**config.mk**
```make
export PLATFORM = ihp-sg13g2
export DESIGN_NAME = switchbox_cfg_loader
export DESIGN_NICKNAME = d
export VERILOG_FILES = /design/src/rtl/switchbox_cfg_loader.sv
export SDC_FILE = /design/constraint.sdc
export NUM_CORES = 1
export LEC_CHECK = 0
export BUFFER_PORTS_ARGS = -buffer_cell sg13g2_buf_2
export CORE_MARGIN = 25
export CORE_UTILIZATION = 50
export DETAILED_ROUTE_END_ITERATION = 10
export GPL_TIMING_DRIVEN = 0
export HOLD_SLACK_MARGIN = 0.06
export PLACE_DENSITY = 0.78
export SYNTH_ARGS = -nofsm -noshare
export SYNTH_HDL_FRONTEND = slang
export SYNTH_SLANG_ARGS = --single-unit
```
**constraint.sdc**
```tcl
create_clock -name clk -period 3.15 [get_ports clk]
set_clock_uncertainty 0.15 [all_clocks]
set_input_delay 0.4725 -clock clk [delete_from_list [all_inputs] [get_ports clk]]
set_output_delay 0.4725 -clock clk [all_outputs]
set_load 0.02 [all_outputs]
```
**src/rtl/switchbox_cfg_loader.sv**
```systemverilog
// Bit-serial route-configuration loader: shadow-loads addressed route entries, commits atomically.
// Build option: define CFG_PARITY_EN for a 12th even-parity bit per frame.
module switchbox_cfg_loader #(
  parameter int unsigned N_TB  = 5,
  parameter int unsigned N_LR  = 4,
  parameter int unsigned ENT_W = 6
) (
  input  logic                                 clk,
  input  logic                                 rst,
  input  logic                                 cfg_start,
  input  logic                                 cfg_bit,
  input  logic                                 cfg_valid,
  output logic                                 cfg_ready,
  output logic                                 busy,
  output logic                                 done,
  output logic                                 err,
  output logic [(2*N_TB+2*N_LR)*ENT_W-1:0]     route_active
);

  localparam int unsigned NumEnt = 2 * N_TB + 2 * N_LR;
  localparam int unsigned RouteW = NumEnt * ENT_W;
  localparam int unsigned AddrW  = 5;
`ifdef CFG_PARITY_EN
  localparam int unsigned FrameW = AddrW + ENT_W + 1;
`else
  localparam int unsigned FrameW = AddrW + ENT_W;
`endif
  localparam logic [3:0]       LastBit = 4'(FrameW - 1);
  localparam logic [AddrW-1:0] AddrEnd = 5'd31;

  typedef enum logic [1:0] {StIdle, StLoad, StCommit} state_e;

  state_e              state_q, state_d;
  logic [3:0]          cnt_q, cnt_d;
  logic [FrameW-1:0]   frame_q, frame_d;
  logic [RouteW-1:0]   shadow_q, shadow_d;
  logic [RouteW-1:0]   active_q, active_d;
  logic                err_q, err_d;
  logic                done_q, done_d;

  logic [FrameW-1:0]   full;
  logic [AddrW-1:0]    addr;
  logic [ENT_W-1:0]    data;
  logic                parity_ok;

  // Side codes: 1 top, 2 right, 3 bottom, 4 left. Address blocks: top, bottom, left, right.
  function automatic logic entry_legal(input logic [AddrW-1:0] a_in, input logic [ENT_W-1:0] ent);
    logic [2:0]  side;
    int unsigned idx, a, own_side, own_idx;
    logic        ok;
    side = ent[2:0];
    idx  = 32'(ent[5:3]);
    a    = 32'(a_in);
    if (a < N_TB) begin
      own_side = 1; own_idx = a;
    end else if (a < 2 * N_TB) begin
      own_side = 3; own_idx = a - N_TB;
    end else if (a < 2 * N_TB + N_LR) begin
      own_side = 4; own_idx = a - 2 * N_TB;
    end else begin
      own_side = 2; own_idx = a - 2 * N_TB - N_LR;
    end
    case (side)
      3'd0:       ok = 1'b1;
      3'd1, 3'd3: ok = (idx < N_TB);
      3'd2, 3'd4: ok = (idx < N_LR);
      default:    ok = 1'b0;
    endcase
    if (side != 3'd0 && 32'(side) == own_side && idx == own_idx) ok = 1'b0;
    return ok;
  endfunction

  always_comb begin
    state_d  = state_q;
    cnt_d    = cnt_q;
    frame_d  = frame_q;
    shadow_d = shadow_q;
    active_d = active_q;
    err_d    = err_q;
    done_d   = 1'b0;

    full = {frame_q[FrameW-2:0], cfg_bit};
    addr = full[FrameW-1 -: AddrW];
    data = full[FrameW-AddrW-1 -: ENT_W];
`ifdef CFG_PARITY_EN
    parity_ok = ~^full;
`else
    parity_ok = 1'b1;
`endif

    unique case (state_q)
      StIdle: begin
        if (cfg_start) begin
          shadow_d = active_q;
          err_d    = 1'b0;
          cnt_d    = 4'd0;
          state_d  = StLoad;
        end
      end
      StLoad: begin
        if (cfg_valid) begin
          frame_d = full;
          if (cnt_q == LastBit) begin
            cnt_d = 4'd0;
            // A frame with bad parity is dropped whole, even an end marker.
            if (!parity_ok) begin
              err_d = 1'b1;
            end else if (addr == AddrEnd) begin
              state_d = StCommit;
            end else if (32'(addr) < NumEnt && entry_legal(addr, data)) begin
              for (int unsigned k = 0; k < NumEnt; k++) begin
                if (addr == 5'(k)) shadow_d[k*ENT_W +: ENT_W] = data;
              end
            end else begin
              err_d = 1'b1;
            end
          end else begin
            cnt_d = cnt_q + 4'd1;
          end
        end
      end
      StCommit: begin
        if (!err_q) active_d = shadow_q;
        done_d  = 1'b1;
        state_d = StIdle;
      end
      default: state_d = StIdle;
    endcase
  end

  always_ff @(posedge clk) begin
    if (rst) begin
      state_q  <= StIdle;
      cnt_q    <= 4'd0;
      frame_q  <= '0;
      shadow_q <= '0;
      active_q <= '0;
      err_q    <= 1'b0;
      done_q   <= 1'b0;
    end else begin
      state_q  <= state_d;
      cnt_q    <= cnt_d;
      frame_q  <= frame_d;
      shadow_q <= shadow_d;
      active_q <= active_d;
      err_q    <= err_d;
      done_q   <= done_d;
    end
  end

  assign cfg_ready    = (state_q == StLoad);
  assign busy         = (state_q != StIdle);
  assign done         = done_q;
  assign err          = err_q;
  assign route_active = active_q;

endmodule

```
**ihp-sg13g2_excerpts/config.mk**
```make
# Excerpt of ihp-sg13g2/config.mk
# A value set with ?= is a default, which the design's own settings replace.
export DONT_USE_CELLS += \
sg13g2_lgcp_1 \
sg13g2_sighold \
sg13g2_slgcp_1 \
sg13g2_dfrbp_2
export MIN_ROUTING_LAYER    ?= Metal2
export MAX_ROUTING_LAYER    ?= Metal5
```
**ihp-sg13g2_excerpts/tech.lef**
```lef
# Excerpt of ihp-sg13g2/lef/sg13g2_tech.lef
LAYER Metal2
  TYPE ROUTING ;
  DIRECTION VERTICAL ;
  PITCH 0.48 ;
  WIDTH 0.20 ;
END Metal2
LAYER Metal3
  TYPE ROUTING ;
  DIRECTION HORIZONTAL ;
  PITCH 0.42 ;
  WIDTH 0.20 ;
END Metal3
LAYER Metal4
  TYPE ROUTING ;
  DIRECTION VERTICAL ;
  PITCH 0.48 ;
  WIDTH 0.20 ;
END Metal4
LAYER Metal5
  TYPE ROUTING ;
  DIRECTION HORIZONTAL ;
  PITCH 0.42 ;
  WIDTH 0.20 ;
END Metal5
# Excerpt of ihp-sg13g2/lef/sg13g2_stdcell.lef
SITE CoreSite
  CLASS CORE ;
  SIZE 0.48 BY 3.78 ;
END CoreSite
```
**ihp-sg13g2_excerpts/setRC.tcl**
```tcl
# Excerpt of ihp-sg13g2/setRC.tcl
# Resistance in kohm and capacitance in pF, per um of wire. Final timing uses extracted values instead.
set_layer_rc -layer Metal2 -resistance 2.53519E-03 -capacitance 1.69121E-04
set_layer_rc -layer Metal3 -resistance 1.54329E-03 -capacitance 1.82832E-04
set_layer_rc -layer Metal4 -resistance 6.31424E-04 -capacitance 1.66454E-04
set_layer_rc -layer Metal5 -resistance 6.84051E-04 -capacitance 8.57431E-05
set_wire_rc -signal -resistance 2.07259E-03 -capacitance 1.73072E-04
set_wire_rc -clock -resistance 2.48603E-03 -capacitance 1.44812E-04
```
**ihp-sg13g2_excerpts/cells.lib**
```liberty
/* An excerpt, not the whole library; the values are those that the flow read. It holds, for a
   selection of cell families, the type with the most instances after synthesis of run 1. It also
   covers part of the worst setup path after synthesis of run 1. Some of that path's arcs have their
   delay table, with only the index points near the path's slews and loads. The other tables are
   samples, cut to their first index points. Everything else is left out. */
/* ihp-sg13g2/lib/sg13g2_stdcell_typ_1p20V_25C.lib */
library (sg13g2_stdcell_typ_1p20V_25C) {
  delay_model : table_lookup;
  capacitive_load_unit (1,pf);
  leakage_power_unit : "1pW";
  time_unit : "1ns";
  voltage_unit : "1V";
  input_threshold_pct_fall : 50;
  input_threshold_pct_rise : 50;
  nom_temperature : 25;
  nom_voltage : 1.2;
  output_threshold_pct_fall : 50;
  output_threshold_pct_rise : 50;
  slew_lower_threshold_pct_fall : 20;
  slew_lower_threshold_pct_rise : 20;
  slew_upper_threshold_pct_fall : 80;
  slew_upper_threshold_pct_rise : 80;
  operating_conditions (sg13g2_stdcell_typ_1p20V_25C) {
    process : 1;
    temperature : 25;
    voltage : 1.2;
  }
  power_lut_template (POWER_7x7ds1) {
    variable_1 : input_transition_time;
    variable_2 : total_output_net_capacitance;
  }
  lu_table_template (TIMING_DELAY_7x7ds1) {
    variable_1 : input_net_transition;
    variable_2 : total_output_net_capacitance;
  }
  power_lut_template (passive_POWER_7x1ds1) {
    variable_1 : input_transition_time;
  }
  cell (sg13g2_a21oi_1) {
    area : 9.072;
    cell_leakage_power : 114.477;
    pin (Y) {
      direction : "output";
      function : "!((A1*A2)+B1)";
      max_capacitance : 0.3;
      internal_power () {
        related_pin : "B1";
        rise_power (POWER_7x7ds1) {
          index_1 ("0.0186, 0.0966");
          index_2 ("0.001, 0.0234, 0.039");
          values ( \
            "0.00220478, 0.00264468, 0.0026041", \
            "0.00214634, 0.00240001, 0.00244723" \
          );
        }
      }
    }
    pin (A1) {
      direction : "input";
      capacitance : 0.00301392;
    }
    pin (A2) {
      direction : "input";
      capacitance : 0.00304949;
    }
    pin (B1) {
      direction : "input";
      capacitance : 0.00287829;
    }
  }
  cell (sg13g2_a21oi_2) {
    area : 14.5152;
    pin (Y) {
      direction : "output";
      function : "!((A1*A2)+B1)";
      max_capacitance : 0.6;
      timing () {
        related_pin : "A1";
        timing_sense : negative_unate;
        timing_type : combinational;
        cell_fall (TIMING_DELAY_7x7ds1) {
          index_1 ("0.0186, 0.0966");
          index_2 ("0.001, 0.0468");
          values ( \
            "0.0360945, 0.133629", \
            "0.0637239, 0.17566" \
          );
        }
      }
    }
    pin (A1) {
      direction : "input";
      capacitance : 0.00581304;
    }
    pin (A2) {
      direction : "input";
      capacitance : 0.00608028;
    }
    pin (B1) {
      direction : "input";
      capacitance : 0.00564011;
    }
  }
  cell (sg13g2_and3_1) {
    area : 12.7008;
    pin (X) {
      direction : "output";
      function : "(A*B*C)";
      max_capacitance : 0.3;
      timing () {
        related_pin : "B";
        timing_sense : positive_unate;
        timing_type : combinational;
        cell_rise (TIMING_DELAY_7x7ds1) {
          index_1 ("0.0186, 0.0966");
          index_2 ("0.001, 0.0234");
          values ( \
            "0.0991048, 0.174572", \
            "0.129781, 0.205969" \
          );
        }
      }
    }
    pin (A) {
      direction : "input";
      capacitance : 0.00253572;
    }
    pin (B) {
      direction : "input";
      capacitance : 0.00251441;
    }
    pin (C) {
      direction : "input";
      capacitance : 0.00252248;
    }
  }
  cell (sg13g2_buf_2) {
    area : 9.072;
    pin (X) {
      direction : "output";
      function : "A";
      max_capacitance : 0.6;
      timing () {
        related_pin : "A";
        timing_sense : positive_unate;
        timing_type : combinational;
        cell_rise (TIMING_DELAY_7x7ds1) {
          index_1 ("0.0186, 0.0966");
          index_2 ("0.001, 0.0468");
          values ( \
            "0.0560683, 0.126202", \
            "0.0935084, 0.164723" \
          );
        }
      }
    }
    pin (A) {
      direction : "input";
      capacitance : 0.00261926;
    }
  }
  cell (sg13g2_dfrbpq_1) {
    area : 48.9888;
    cell_leakage_power : 510.516;
    pin (Q) {
      direction : "output";
      function : "IQ";
      max_capacitance : 0.3;
    }
    pin (CLK) {
      direction : "input";
      capacitance : 0.00276968;
      internal_power () {
        rise_power (passive_POWER_7x1ds1) {
          index_1 ("0.0186, 0.0966, 0.174");
          values ( \
            "0.0110468, 0.0106605, 0.0106869" \
          );
        }
      }
    }
    pin (D) {
      direction : "input";
      capacitance : 0.00141962;
    }
    pin (RESET_B) {
      direction : "input";
      capacitance : 0.00508666;
    }
    ff (IQ,IQN) {
      clear : "RESET_B'";
      clocked_on : "CLK";
      next_state : "D";
    }
  }
  cell (sg13g2_nand2_1) {
    area : 7.2576;
    cell_leakage_power : 81.2456;
    pin (Y) {
      direction : "output";
      function : "!(A*B)";
      max_capacitance : 0.3;
    }
    pin (A) {
      direction : "input";
      capacitance : 0.00288593;
    }
    pin (B) {
      direction : "input";
      capacitance : 0.00297812;
    }
  }
  cell (sg13g2_nor3_2) {
    area : 16.3296;
    pin (Y) {
      direction : "output";
      function : "!(A+B+C)";
      max_capacitance : 0.6;
      timing () {
        related_pin : "B";
        timing_sense : negative_unate;
        timing_type : combinational;
        cell_rise (TIMING_DELAY_7x7ds1) {
          index_1 ("0.0186, 0.0966");
          index_2 ("0.001, 0.0468, 0.078");
          values ( \
            "0.0646975, 0.269395, 0.406645", \
            "0.0892436, 0.298488, 0.43628" \
          );
        }
      }
    }
    pin (A) {
      direction : "input";
      capacitance : 0.00575969;
    }
    pin (B) {
      direction : "input";
      capacitance : 0.0057518;
    }
    pin (C) {
      direction : "input";
      capacitance : 0.00557185;
    }
  }
  cell (sg13g2_o21ai_1) {
    area : 9.072;
    pin (Y) {
      direction : "output";
      function : "!((A1+A2)*B1)";
      max_capacitance : 0.3;
      timing () {
        related_pin : "A2";
        timing_sense : negative_unate;
        timing_type : combinational;
        cell_rise (TIMING_DELAY_7x7ds1) {
          index_1 ("0.0186, 0.0966");
          index_2 ("0.001, 0.0234");
          values ( \
            "0.0584838, 0.216364", \
            "0.0878974, 0.251992" \
          );
        }
      }
    }
    pin (A1) {
      direction : "input";
      capacitance : 0.00337155;
    }
    pin (A2) {
      direction : "input";
      capacitance : 0.0033406;
    }
    pin (B1) {
      direction : "input";
      capacitance : 0.00320963;
    }
  }
}
```
=== The excerpt's cells in the synthesized netlist of run 1 ===
{| class="wikitable"
|+ Cells by type
! library cell !! number !! area (sq um)
|-
| a21oi_1 || 363 || 3293.1
|-
| nand2_1 || 340 || 2467.6
|-
| dfrbpq_1 || 234 || 11463.4
|-
| o21ai_1 || 121 || 1097.7
|-
| buf_2 || 32 || 290.3
|-
| and3_1 || 6 || 76.2
|-
| nor3_2 || 3 || 49.0
|-
| a21oi_2 || 3 || 43.5
|-
| other types (28) || 479 || 4869.6
|-
| all cells || 1581 || 23650.4
|}

=== Slew, load and delay along the worst setup path after synthesis of run 1 ===
Ideal clock, no wire load.

* Kind: in2reg
* Input arrival: 0.4725 ns

{| class="wikitable"
|+ Arc by arc
! library cell !! timing arc !! edge in and out !! slew at the input (ns) !! fanout !! load (pF) !! arc delay (ns) !! output arrival (ns)
|-
| buf_2 || A to X || fall to fall || 0.0000 || 10 || 0.0297 || 0.0908 || 0.5632
|-
| o21ai_1 || A2 to Y || fall to rise || 0.0569 || 1 || 0.0027 || 0.0851 || 0.6484
|-
| a21o_1 || B1 to X || rise to rise || 0.0690 || 1 || 0.0026 || 0.0796 || 0.7280
|-
| and3_1 || B to X || rise to rise || 0.0274 || 1 || 0.0027 || 0.1082 || 0.8361
|-
| buf_2 || A to X || rise to rise || 0.0318 || 4 || 0.0110 || 0.0778 || 0.9139
|-
| and2_1 || A to X || rise to rise || 0.0349 || 1 || 0.0027 || 0.0782 || 0.9921
|-
| buf_2 || A to X || rise to rise || 0.0272 || 4 || 0.0207 || 0.0904 || 1.0825
|-
| a21oi_2 || A1 to Y || rise to fall || 0.0535 || 2 || 0.0115 || 0.0723 || 1.1548
|-
| nor3_2 || B to Y || fall to rise || 0.0651 || 6 || 0.0306 || 0.2133 || 1.3681
|-
| mux2_1 || S to X || rise to fall || 0.2249 || 1 || 0.0014 || 0.2045 || 1.5726
|}

* Arrival: 1.5726 ns
* Data required time: 2.8781 ns
* Path slack: 1.3055 ns

==> summary.txt, run 1 <==
final cycle utilization of the critical path: 93.9%
Period minus WS final: 2.96 ns
Detailed Route Iter0 Violations: 1527
HP Start: shadow_q[22]$_SDFFE_PP0P_
sequential power share: 56.6%
drt drc: 0
worst hold path type: reg -> reg
R2R Setup Slk: 0.36 ns
vias per cell: 6.65
CTS resizes: 0
Critical Path AT: 2.33 ns
CTS root buf: buf_8
remaining global-route overflow: 0
number of well taps: 0
sequential area share after synthesis: 48.5%
slowest library cell on the worst path: buf_1
Worst-path clk slew: 0.02 ns
status: finished clean
Top FF cell, synth: dfrbpq_1
Net Sw Power: 0.00141 W
Tot GR Track Use: 13.3%
Setup TNS Final: 0 ns
Worst EP required: 2.53 ns
relative slew slack: 76.0%
Pleak: 1260 nW
fmax: 338 MHz
vias in the first global route: 13200
register bit total from synthesis: 234
syn_area_per_cell: 15.0 um^2
Via Count: 14000
largest net degree at the start of global routing: 9
hpwl dp: 59100 um
Clock power frac: 35.4%
IO Pins: 117
post-synth top area cell: dfrbpq_1
die width: 267 um
Worst-Skew Late Latency: 0.30 ns
Area Growth Syn to Fin: 22.8%
Ant. Diodes: 0
Power per Cell Area: 259 nW/um^2
RR Startpoint: frame_q[6]$_SDFFE_PP0P_
CP top delay family: buffers and inverters
H-tree lvl count: 3
first-pass GRT wire length: 107000 um
CP Max Fanout: 8
final setup vio count: 0
Post-Syn Instances: 1581
full die area: 71600 um^2
VDD IR max: 17.8 mV
capture point of the worst reg-to-reg path: shadow_q[3]$_SDFFE_PP0P_
CTS tree: done
ANT nets after route: 0
worst reg2reg path depth: 14
hold path cells: 2
post-layout util: 62.1%
layout cell share with drive strength beyond 1: 10.8%
sw frac: 18.8%
Num CTS Buffers: 39
Critical Path Most Common Cell: buf_2
first-pass iteration count of the detailed router: 5
RSZ-0062 raised after global routing: false
CP startpoint kind: flip-flop
starting density of the core: 50.6%
share of the synthesized area in the top cell type: 48.5%
initial antenna violation count: 0
synthesized area: 23700 um^2
Max-cap violations: 0
Internal: 0.00611 W
clk sink count: 234
drt wl/cell: 35.4 um
crit path kind: reg -> out
row count: 57
CP endpoint kind: primary output
Slew Limit Fails: 0
core box area: 46700 um^2
combinational share of power: 8.0%
worst-margin pin slew: 0.601 ns
worst path cell trace: buf_2, nand2b_1, buf_4, inv_2, buf_1, buf_2, buf_1, buf_2, buf_1, buf_1, buf_2, buf_2
GP Congestion: 0.575
maximum clock path buffer count: 3
Ys Warns: 1
max-fanout violation count: 0
post-CTS setup repair buffer count: 0
Detailed Route WL: 74400 um
Fin. Hold Viols: 0
Worst path max stage delay: 0.30 ns
WHS Endpoint: route_active[22]$_SDFFE_PP0P_
Post-CTS Hold Buffers: 0
number of port buffers: 114
synth top area cells: dfrbpq_1 48%, a21oi_1 14%, nand2_1 10%
NumNets Final: 2107
die height: 267 um
post-synth cell types: 36
worst path bufs/invs: 11
[cells in the mapped netlist, types with 6 or more instances]
master	number
buf_4	13
nand3b_1	33
dfrbpq_1	234
a22oi_1	7
a21o_1	32
a21oi_1	363
and3_1	6
nand3_1	40
a221oi_1	30
buf_8	13
mux2_1	14
nand2_1	340
nor2_1	80
nand2b_1	14
or2_1	7
and2_1	8
buf_2	32
or4_1	7
inv_1	11
nor2b_1	31
o21ai_1	121
nor3_1	17
buf_1	106
[worst min-delay path, cell delays in order, from the launching register on]
cell and delay, ns:
dfrbpq_1 0.17, nand2_1 0.03, a21oi_1 0.05
[sequential cells by signal, summed over array words and instances, names as in the netlist]
name          cells
route_active    108
shadow_q        108
frame_q          10
cnt_q             4
state_q           2
done              1
err               1
[cells by family (layout without fill, tap and decap cells)]
kind of cell    after synthesis  in the layout  share of synthesized area [%]
flops                       234            234                           48.5
mux                          14             14                           1.07
xor+xnor                      4              4                          0.245
simple gates                596            596                           20.7
buf+inv                     176            465                           6.86
other cells                   1            234                         0.0307
compound gates              556            556                           22.6
[metal layers]
metal | track usage, % | vias to the layer above | routed length [um]
Metal5 | 0.339 | - | 1020
Metal1 | - | 6441 | -
Metal4 | 2.85 | 107 | 9970
Metal3 | 20.6 | 1150 | 31900
Metal2 | 30.7 | 6278 | 31500
[final cells by class]
class | instances | area [um^2]
inverter | 12 | 67.1
timing repair buffer | 247 | 2000
clock buffer | 42 | 1710
fill | 2459 | 17700
sequential | 234 | 11500
tie | 234 | 1700
multi-input combinational | 1170 | 10600
buffer | 164 | 1550
[power groups by stage]
stage	combinational (W)	sequential, W	clock (W)
after floorplan	0.000353	0.00426	0
after global placement	0.000501	0.00428	0
after detailed placement	0.000564	0.00428	0
after CTS	0.000568	0.00425	0.00266
after global routing	0.000639	0.00426	0.00277
final	0.000599	0.00425	0.00267
[how the worst max path moves through the flow]
stage                     slack, ns                         to                     from  depth (start not counted)
after floorplan                1.31  shadow_q[58]$_SDFFE_PP0P_                  cfg_bit                         10
after global placement         0.95  shadow_q[34]$_SDFFE_PP0P_                  cfg_bit                         12
after detailed placement       0.35  shadow_q[12]$_SDFFE_PP0P_                  cfg_bit                         15
after CTS                      0.04                  cfg_ready  state_q[0]$_SDFFE_PP0P_                         12
after global routing           0.04                  cfg_ready  state_q[0]$_SDFFE_PP0P_                         12
final                          0.19                  cfg_ready  state_q[0]$_SDFFE_PP0P_                         12
[cell usage in the layout, fill, tap and decap left out, types with 14 or more instances in the layout]
cell type    n
a21oi_1    363
nand2_1    340
buf_1      238
dfrbpq_1   234
tiehi      234
buf_2      147
o21ai_1    121
nor2_1      80
nand3_1     40
nand3b_1    33
buf_16      33
a21o_1      32
nor2b_1     31
a221oi_1    30
buf_8       22
nor3_1      17
nand2b_1    14
mux2_1      14
[metrics by stage]
stage / setup WS (ns) / instances / hold slack, ns / power, W / instance area (um^2)
after floorplan: 1.31 / 1814 / 0.121 / 0.00462 / 25300
after global placement: 0.949 / 1928 / 0.123 / 0.00478 / 26400
after detailed placement: 0.354 / 2061 / 0.136 / 0.00485 / 27300
after CTS: 0.0368 / 2103 / 0.142 / 0.00748 / 29100
after global routing: 0.0354 / 2103 / 0.155 / 0.00767 / 29100
final: 0.193 / 2103 / 0.141 / 0.00752 / 29100
No activity file was read; power rests on OpenSTA's default activity.
==> inputs of run 2 (changes only) <==
--- a/config.mk
+++ b/config.mk
@@ -7,11 +7,11 @@
 export LEC_CHECK = 0
 export BUFFER_PORTS_ARGS = -buffer_cell sg13g2_buf_2
 export CORE_MARGIN = 25
-export CORE_UTILIZATION = 50
+export CORE_UTILIZATION = 56
 export DETAILED_ROUTE_END_ITERATION = 10
 export GPL_TIMING_DRIVEN = 0
 export HOLD_SLACK_MARGIN = 0.06
-export PLACE_DENSITY = 0.78
+export PLACE_DENSITY = 0.86
 export SYNTH_ARGS = -nofsm -noshare
 export SYNTH_HDL_FRONTEND = slang
 export SYNTH_SLANG_ARGS = --single-unit
==> summary.txt, run 2 (synthesis results as in run 1) <==
row count: 53 (-7.0%)
Pleak: 927 nW (-26%)
Ant. Diodes: 0 (unchanged)
Tot GR Track Use: 14.6% (+1.3 points)
vias in the first global route: 13200 (+0.023%)
CTS resizes: 0 (unchanged)
NumNets Final: 2107 (unchanged)
area of the multi-input gates: 10600 um^2 (unchanged)
most frequent cells in the layout: 363 x a21oi_1, 340 x nand2_1, 239 x buf_1
Max-cap violations: 0 (unchanged)
maximum clock path buffer count: 3 (unchanged)
crit path kind: reg -> out
Via Count: 14200 (+1.7%)
drt wl/cell: 35.1 um (-0.94%)
initial antenna violation count: 0 (unchanged)
Area Growth Syn to Fin: 22.8% (about the same)
Critical Path AT: 2.37 ns (+0.04 ns)
CP startpoint kind: flip-flop
CTS root buf: buf_8
relative slew slack: 78.4% (+2.4 points)
CP Max Fanout: 8 (unchanged)
drt drc: 0 (unchanged)
Worst-path clk slew: 0.03 ns (about the same)
number of well taps: 0 (unchanged)
die height: 256 um (-4.5%)
status: finished clean
Setup TNS Final: 0 ns (unchanged)
Slew Limit Fails: 0 (unchanged)
first-pass GRT wire length: 106000 um (-0.92%)
die width: 256 um (-4.5%)
RSZ-0062 raised after global routing: false
most common cell after layout, fill and taps aside: a21oi_1
fmax: 334 MHz (-1.2%)
worst hold path type: reg -> reg
first-pass iteration count of the detailed router: 5 (unchanged)
register area: 11500 um^2 (unchanged)
full die area: 65300 um^2 (-8.8%)
worst path bufs/invs: 11 (unchanged)
H-tree lvl count: 3 (unchanged)
worst-margin pin slew: 0.540 ns (-0.0608 ns)
final cycle utilization of the critical path: 95.1% (+1.2 points)
Period minus WS final: 2.99 ns (+0.0372 ns)
starting density of the core: 57.6% (+7.0 points)
IO Pins: 117 (unchanged)
largest net degree at the start of global routing: 9 (unchanged)
Worst EP required: 2.53 ns (about the same)
post-CTS setup repair buffer count: 0 (unchanged)
Worst-Skew Late Latency: 0.30 ns (about the same)
HP Start: shadow_q[39]$_SDFFE_PP0P_
worst path cell trace: buf_2, nand2b_1, buf_4, inv_2, buf_1, buf_2, buf_1, buf_2, buf_1, buf_1, buf_1, buf_2
Worst path max stage delay: 0.29 ns (about the same)
final setup vio count: 0 (unchanged)
Critical Path Most Common Cell: buf_1
Power per Cell Area: 258 nW/um^2 (-0.25%)
vias per cell: 6.76 (+1.7%)
max-fanout violation count: 0 (unchanged)
Post-CTS Hold Buffers: 0 (unchanged)
remaining global-route overflow: 0 (unchanged)
CP endpoint kind: primary output
DP Worst Slack: 0.416 ns (+0.0621 ns)
RR Startpoint: frame_q[6]$_SDFFE_PP0P_
ANT nets after route: 0 (unchanged)
Fin. Hold Viols: 0 (unchanged)
Detailed Route WL: 73700 um (-0.94%)
slowest library cell on the worst path: buf_1
layout cell share with drive strength beyond 1: 10.7% (-0.048 points)
fin worst setup slack: 0.155 ns (-0.0372 ns)
CP Launch Point: state_q[0]$_SDFFE_PP0P_
Detailed Route Iter0 Violations: 1483 (-2.9%)
CTS tree: done
GP Congestion: 0.607 (+5.5%)
hpwl dp: 58300 um (-1.3%)
Num CTS Buffers: 39 (unchanged)
number of port buffers: 114 (unchanged)
clk sink count: 234 (unchanged)
VDD IR max: 5.61 mV (-69%)
Fillers: 1930 (-22%)
core box area: 41100 um^2 (-12%)
CP top delay family: buffers and inverters
run 2: changes by cell type in the layout (fill, tap and decap cells not counted):
| cell | change |
|---|---|
| buf_1 | +1 |
| buf_2 | -1 |
run 2: worst paths after layout:
path / cells past startpoint / end / slack [ns]
worst max-delay path: 12 / cfg_ready / 0.16
worst min register to register: 2 / route_active[39]$_SDFFE_PP0P_ / 0.14
worst min-delay path: 2 / route_active[39]$_SDFFE_PP0P_ / 0.14
worst max register to register: 14 / shadow_q[3]$_SDFFE_PP0P_ / 0.28
run 2: area by class of cell:
type / instances / share of cell area [%]
Buffer: 164 / 5.35
Clock buffer: 42 / 5.88
Inverter: 12 / 0.231
Multi-Input combinational cell: 1170 / 36.3
Sequential cell: 234 / 39.5
Tie cell: 234 / 5.85
Timing Repair Buffer: 247 / 6.88
run 2: metrics by stage:
step	utilization (%)	hold slack, ns	instances	total power [W]	area, um^2
final	70.7	0.141	2103	0.00750	29100
after CTS	70.7	0.137	2103	0.00745	29100
after floorplan	-	0.121	1814	0.00462	25300
after detailed placement	66.6	0.133	2061	0.00484	27300
after global placement	64.2	0.130	1928	0.00477	26400
after global routing	70.7	0.162	2103	0.00764	29100
run 2: power breakdown:
| part | switching [W] | internal (W) |
|---|---|---|
| registers | 0.0000599 | 0.00419 |
| logic | 0.000412 | 0.000183 |
| clock network | 0.000921 | 0.00173 |
run 2: metal layers:
layer | up-vias | track usage (%) | wire length [um]
Metal1 | 6429 | - | -
Metal2 | 6333 | 33.3 | 30400
Metal3 | 1285 | 22.1 | 30600
Metal4 | 164 | 4.02 | 11400
Metal5 | - | 0.376 | 1370
run 2: worst min-delay path: stages, from the launching register on:
cell	delay, ns
dfrbpq_1	0.17
nand2_1	0.03
a21oi_1	0.05
==> inputs of run 3 (changes only) <==
--- a/config.mk
+++ b/config.mk
@@ -5,6 +5,7 @@
 export SDC_FILE = /design/constraint.sdc
 export NUM_CORES = 1
 export LEC_CHECK = 0
+export ABC_AREA = 1
 export BUFFER_PORTS_ARGS = -buffer_cell sg13g2_buf_2
 export CORE_MARGIN = 25
 export CORE_UTILIZATION = 56
@@ -12,6 +13,7 @@
 export GPL_TIMING_DRIVEN = 0
 export HOLD_SLACK_MARGIN = 0.06
 export PLACE_DENSITY = 0.86
+export SLEW_MARGIN = 20
 export SYNTH_ARGS = -nofsm -noshare
 export SYNTH_HDL_FRONTEND = slang
 export SYNTH_SLANG_ARGS = --single-unit
==> summary.txt, run 3 <==
status: finished clean
RSZ-0062 raised after global routing: false
core box area: 37900 um^2 (-7.6%)
commonest cells in the netlist: 234 x dfrbpq_1, 221 x a21oi_1, 153 x inv_1
VDD IR max: 4.62 mV (-18%)
clk sink count: 234 (unchanged)
most frequent cell after synthesis: dfrbpq_1
post-synth top area cell: dfrbpq_1
drt wl/cell: 29.1 um (-17%)
Power per Cell Area: 337 nW/um^2 (+30%)
Area Growth Syn to Fin: 23.2%
Worst EP required: 3.18 ns (+0.65 ns)
crit path kind: reg -> reg
CP endpoint kind: flip-flop
Setup TNS Final: 0 ns (unchanged)
relative slew slack: 74.3% (-4.1 points)
layout cell share with drive strength beyond 1: 13.7% (+2.9 points)
maximum clock path buffer count: 3 (unchanged)
drt drc: 0 (unchanged)
first-pass iteration count of the detailed router: 5 (unchanged)
R2R Setup Slk: 0.47 ns (+0.19 ns)
IO Pins: 117 (unchanged)
CP Max Fanout: 8 (unchanged)
starting density of the core: 57.5% (-0.090 points)
Net Sw Power: 0.00202 W (+45%)
syn_area_per_cell: 15.3 um^2 (+2.5%)
Detailed Route WL: 55200 um (-25%)
CP startpoint kind: flip-flop
post-synth cell types: 31 (-14%)
hpwl dp: 42400 um (-27%)
synth top area cells: dfrbpq_1 53%, a21oi_1 9.2%, o21ai_1 6.2%
worst-margin pin slew: 0.643 ns (+0.103 ns)
die width: 247 um (-3.2%)
sequential power share: 52.2% (-4.5 points)
first-pass GRT wire length: 82000 um (-23%)
Internal: 0.00703 W (+15%)
share of the synthesized area in the top cell type: 52.5% (+4.1 points)
vias per cell: 6.00 (-11%)
worst hold path type: reg -> reg
row count: 51 (-3.8%)
fmax: 373 MHz (+12%)
final instance area: 26900 um^2 (-7.5%)
dpl cell area: 25200 um^2 (-7.9%)
largest net degree at the start of global routing: 9 (unchanged)
final cycle utilization of the critical path: 85.1% (-10 points)
synthesized area: 21800 um^2 (-7.7%)
fin worst setup slack: 0.470 ns (+0.315 ns)
Metal4 wire length: 4690 um (-59%)
Detailed Route Iter0 Violations: 967 (-35%)
remaining global-route overflow: 0 (unchanged)
vias in the first global route: 10900 (-18%)
Post-Syn Instances: 1423 (-10%)
Routed Metal2 length: 26800 um (-12%)
Via Count: 11400 (-20%)
post-CTS setup repair buffer count: 0 (unchanged)
H-tree lvl count: 3 (unchanged)
initial antenna violation count: 0 (unchanged)
ANT nets after route: 0 (unchanged)
Metal3 WL: 23500 um (-23%)
Ant. Diodes: 0 (unchanged)
Max-cap violations: 0 (unchanged)
sequential area share after synthesis: 52.5% (+4.1 points)
final setup vio count: 0 (unchanged)
CTS root buf: buf_8
max-fanout violation count: 0 (unchanged)
sw frac: 22.3% (+3.7 points)
combinational share of power: 18.7% (+11 points)
number of well taps: 0 (unchanged)
Num CTS Buffers: 39 (unchanged)
Pleak: 873 nW (-5.9%)
full die area: 61200 um^2 (-6.3%)
Ys Warns: 1 (unchanged)
Clock power frac: 29.1% (-6.2 points)
most frequent cells in the layout: 234 x dfrbpq_1, 234 x tiehi, 221 x a21oi_1
Post-CTS Hold Buffers: 0 (unchanged)
Period minus WS final: 2.68 ns (-0.315 ns)
register bit total from synthesis: 234 (unchanged)
Tot GR Track Use: 11.7% (-2.9 points)
Final Hold Slack: 0.137 ns (-0.00464 ns)
Critical Path AT: 2.71 ns (+0.34 ns)
die height: 247 um (-3.2%)
Slew Limit Fails: 0 (unchanged)
CTS tree: done
Worst-Skew Late Latency: 0.30 ns (about the same)
DP Worst Slack: 0.403 ns (-0.0134 ns)
GP Congestion: 0.517 (-15%)
Worst-path clk slew: 0.03 ns (about the same)
number of port buffers: 115 (+0.88%)
Top FF cell, synth: dfrbpq_1
CTS resizes: 0 (unchanged)
Fin. Hold Viols: 0 (unchanged)
NumNets Final: 1903 (-9.7%)
-- run 3: worst paths after layout --
| path | from | to | cells after the start |
|---|---|---|---|
| worst max-delay path | state_q[0]$_SDFFE_PP0P_ | shadow_q[18]$_SDFFE_PP0P_ | 22 |
| worst min register to register | cnt_q[3]$_SDFFE_PP0P_ | cnt_q[3]$_SDFFE_PP0P_ | 1 |
| worst max register to register | state_q[0]$_SDFFE_PP0P_ | shadow_q[18]$_SDFFE_PP0P_ | 22 |
| worst min-delay path | cnt_q[3]$_SDFFE_PP0P_ | cnt_q[3]$_SDFFE_PP0P_ | 1 |
-- run 3: logic make-up (layout without fill, tap and decap cells) --
logic type             count (synthesis)  after routing  share of synthesized area [%]
flip-flops                           234            234                           52.5
XOR/XNOR                               5              5                          0.333
AO/OA/AOI/OAI                        374            374                           15.6
AND/OR/NAND/NOR                      542            542                           22.2
other                                  1            234                         0.0333
buffers and inverters                267            510                           9.31
-- run 3: area by class of cell --
class	count	area [um^2]
plain buffers	109	1140
repair buffers	201	1670
multi-input cells	921	8320
clock buffers	42	1710
inverters	158	891
fillers	1751	11100
flip-flops and latches	234	11500
tie cells	234	1700
-- run 3: power by group through the flow --
stage | Combinational, W | Sequential [W] | Clock (W)
6_report | 0.00169 | 0.00472 | 0.00264
5_1_grt | 0.00183 | 0.00475 | 0.00274
4_1_cts | 0.00167 | 0.00472 | 0.00262
3_5_place_dp | 0.00165 | 0.00475 | 0
3_3_place_gp | 0.00152 | 0.00473 | 0
2_1_floorplan | 0.00110 | 0.00477 | 0
-- run 3: layer usage --
layer	GRT usage, %	vias up	share of wire, %
Metal4	1.10	12	8.5
Metal1	-	5527	-
Metal2	29.0	5221	49
Metal5	0.0675	-	0.36
Metal3	17.7	626	43
-- run 3: critical path, stage by stage (launching register included) --
cell and delay (ns):
dfrbpq_1 0.19, buf_8 0.09, inv_4 0.03, nor2_2 0.06
buf_8 0.10, inv_4 0.04, nor2_2 0.06, buf_8 0.08
buf_1 0.17, nor2_2 0.08, inv_2 0.04, nand2_2 0.06
a21oi_2 0.10, nand3_1 0.11, nand2_2 0.06, buf_8 0.10
buf_16 0.08, buf_1 0.31, buf_8 0.18, buf_1 0.23
nand3_1 0.13, nand2_1 0.06, nor2b_1 0.05
-- run 3: stage by stage --
step | util (%) | cells | total power, W
2_1_floorplan | - | 1656 | 0.00587
5_1_grt | 70.9 | 1899 | 0.00932
3_3_place_gp | 64.7 | 1771 | 0.00626
6_report | 70.9 | 1899 | 0.00905
4_1_cts | 70.9 | 1899 | 0.00901
3_5_place_dp | 66.4 | 1857 | 0.00640
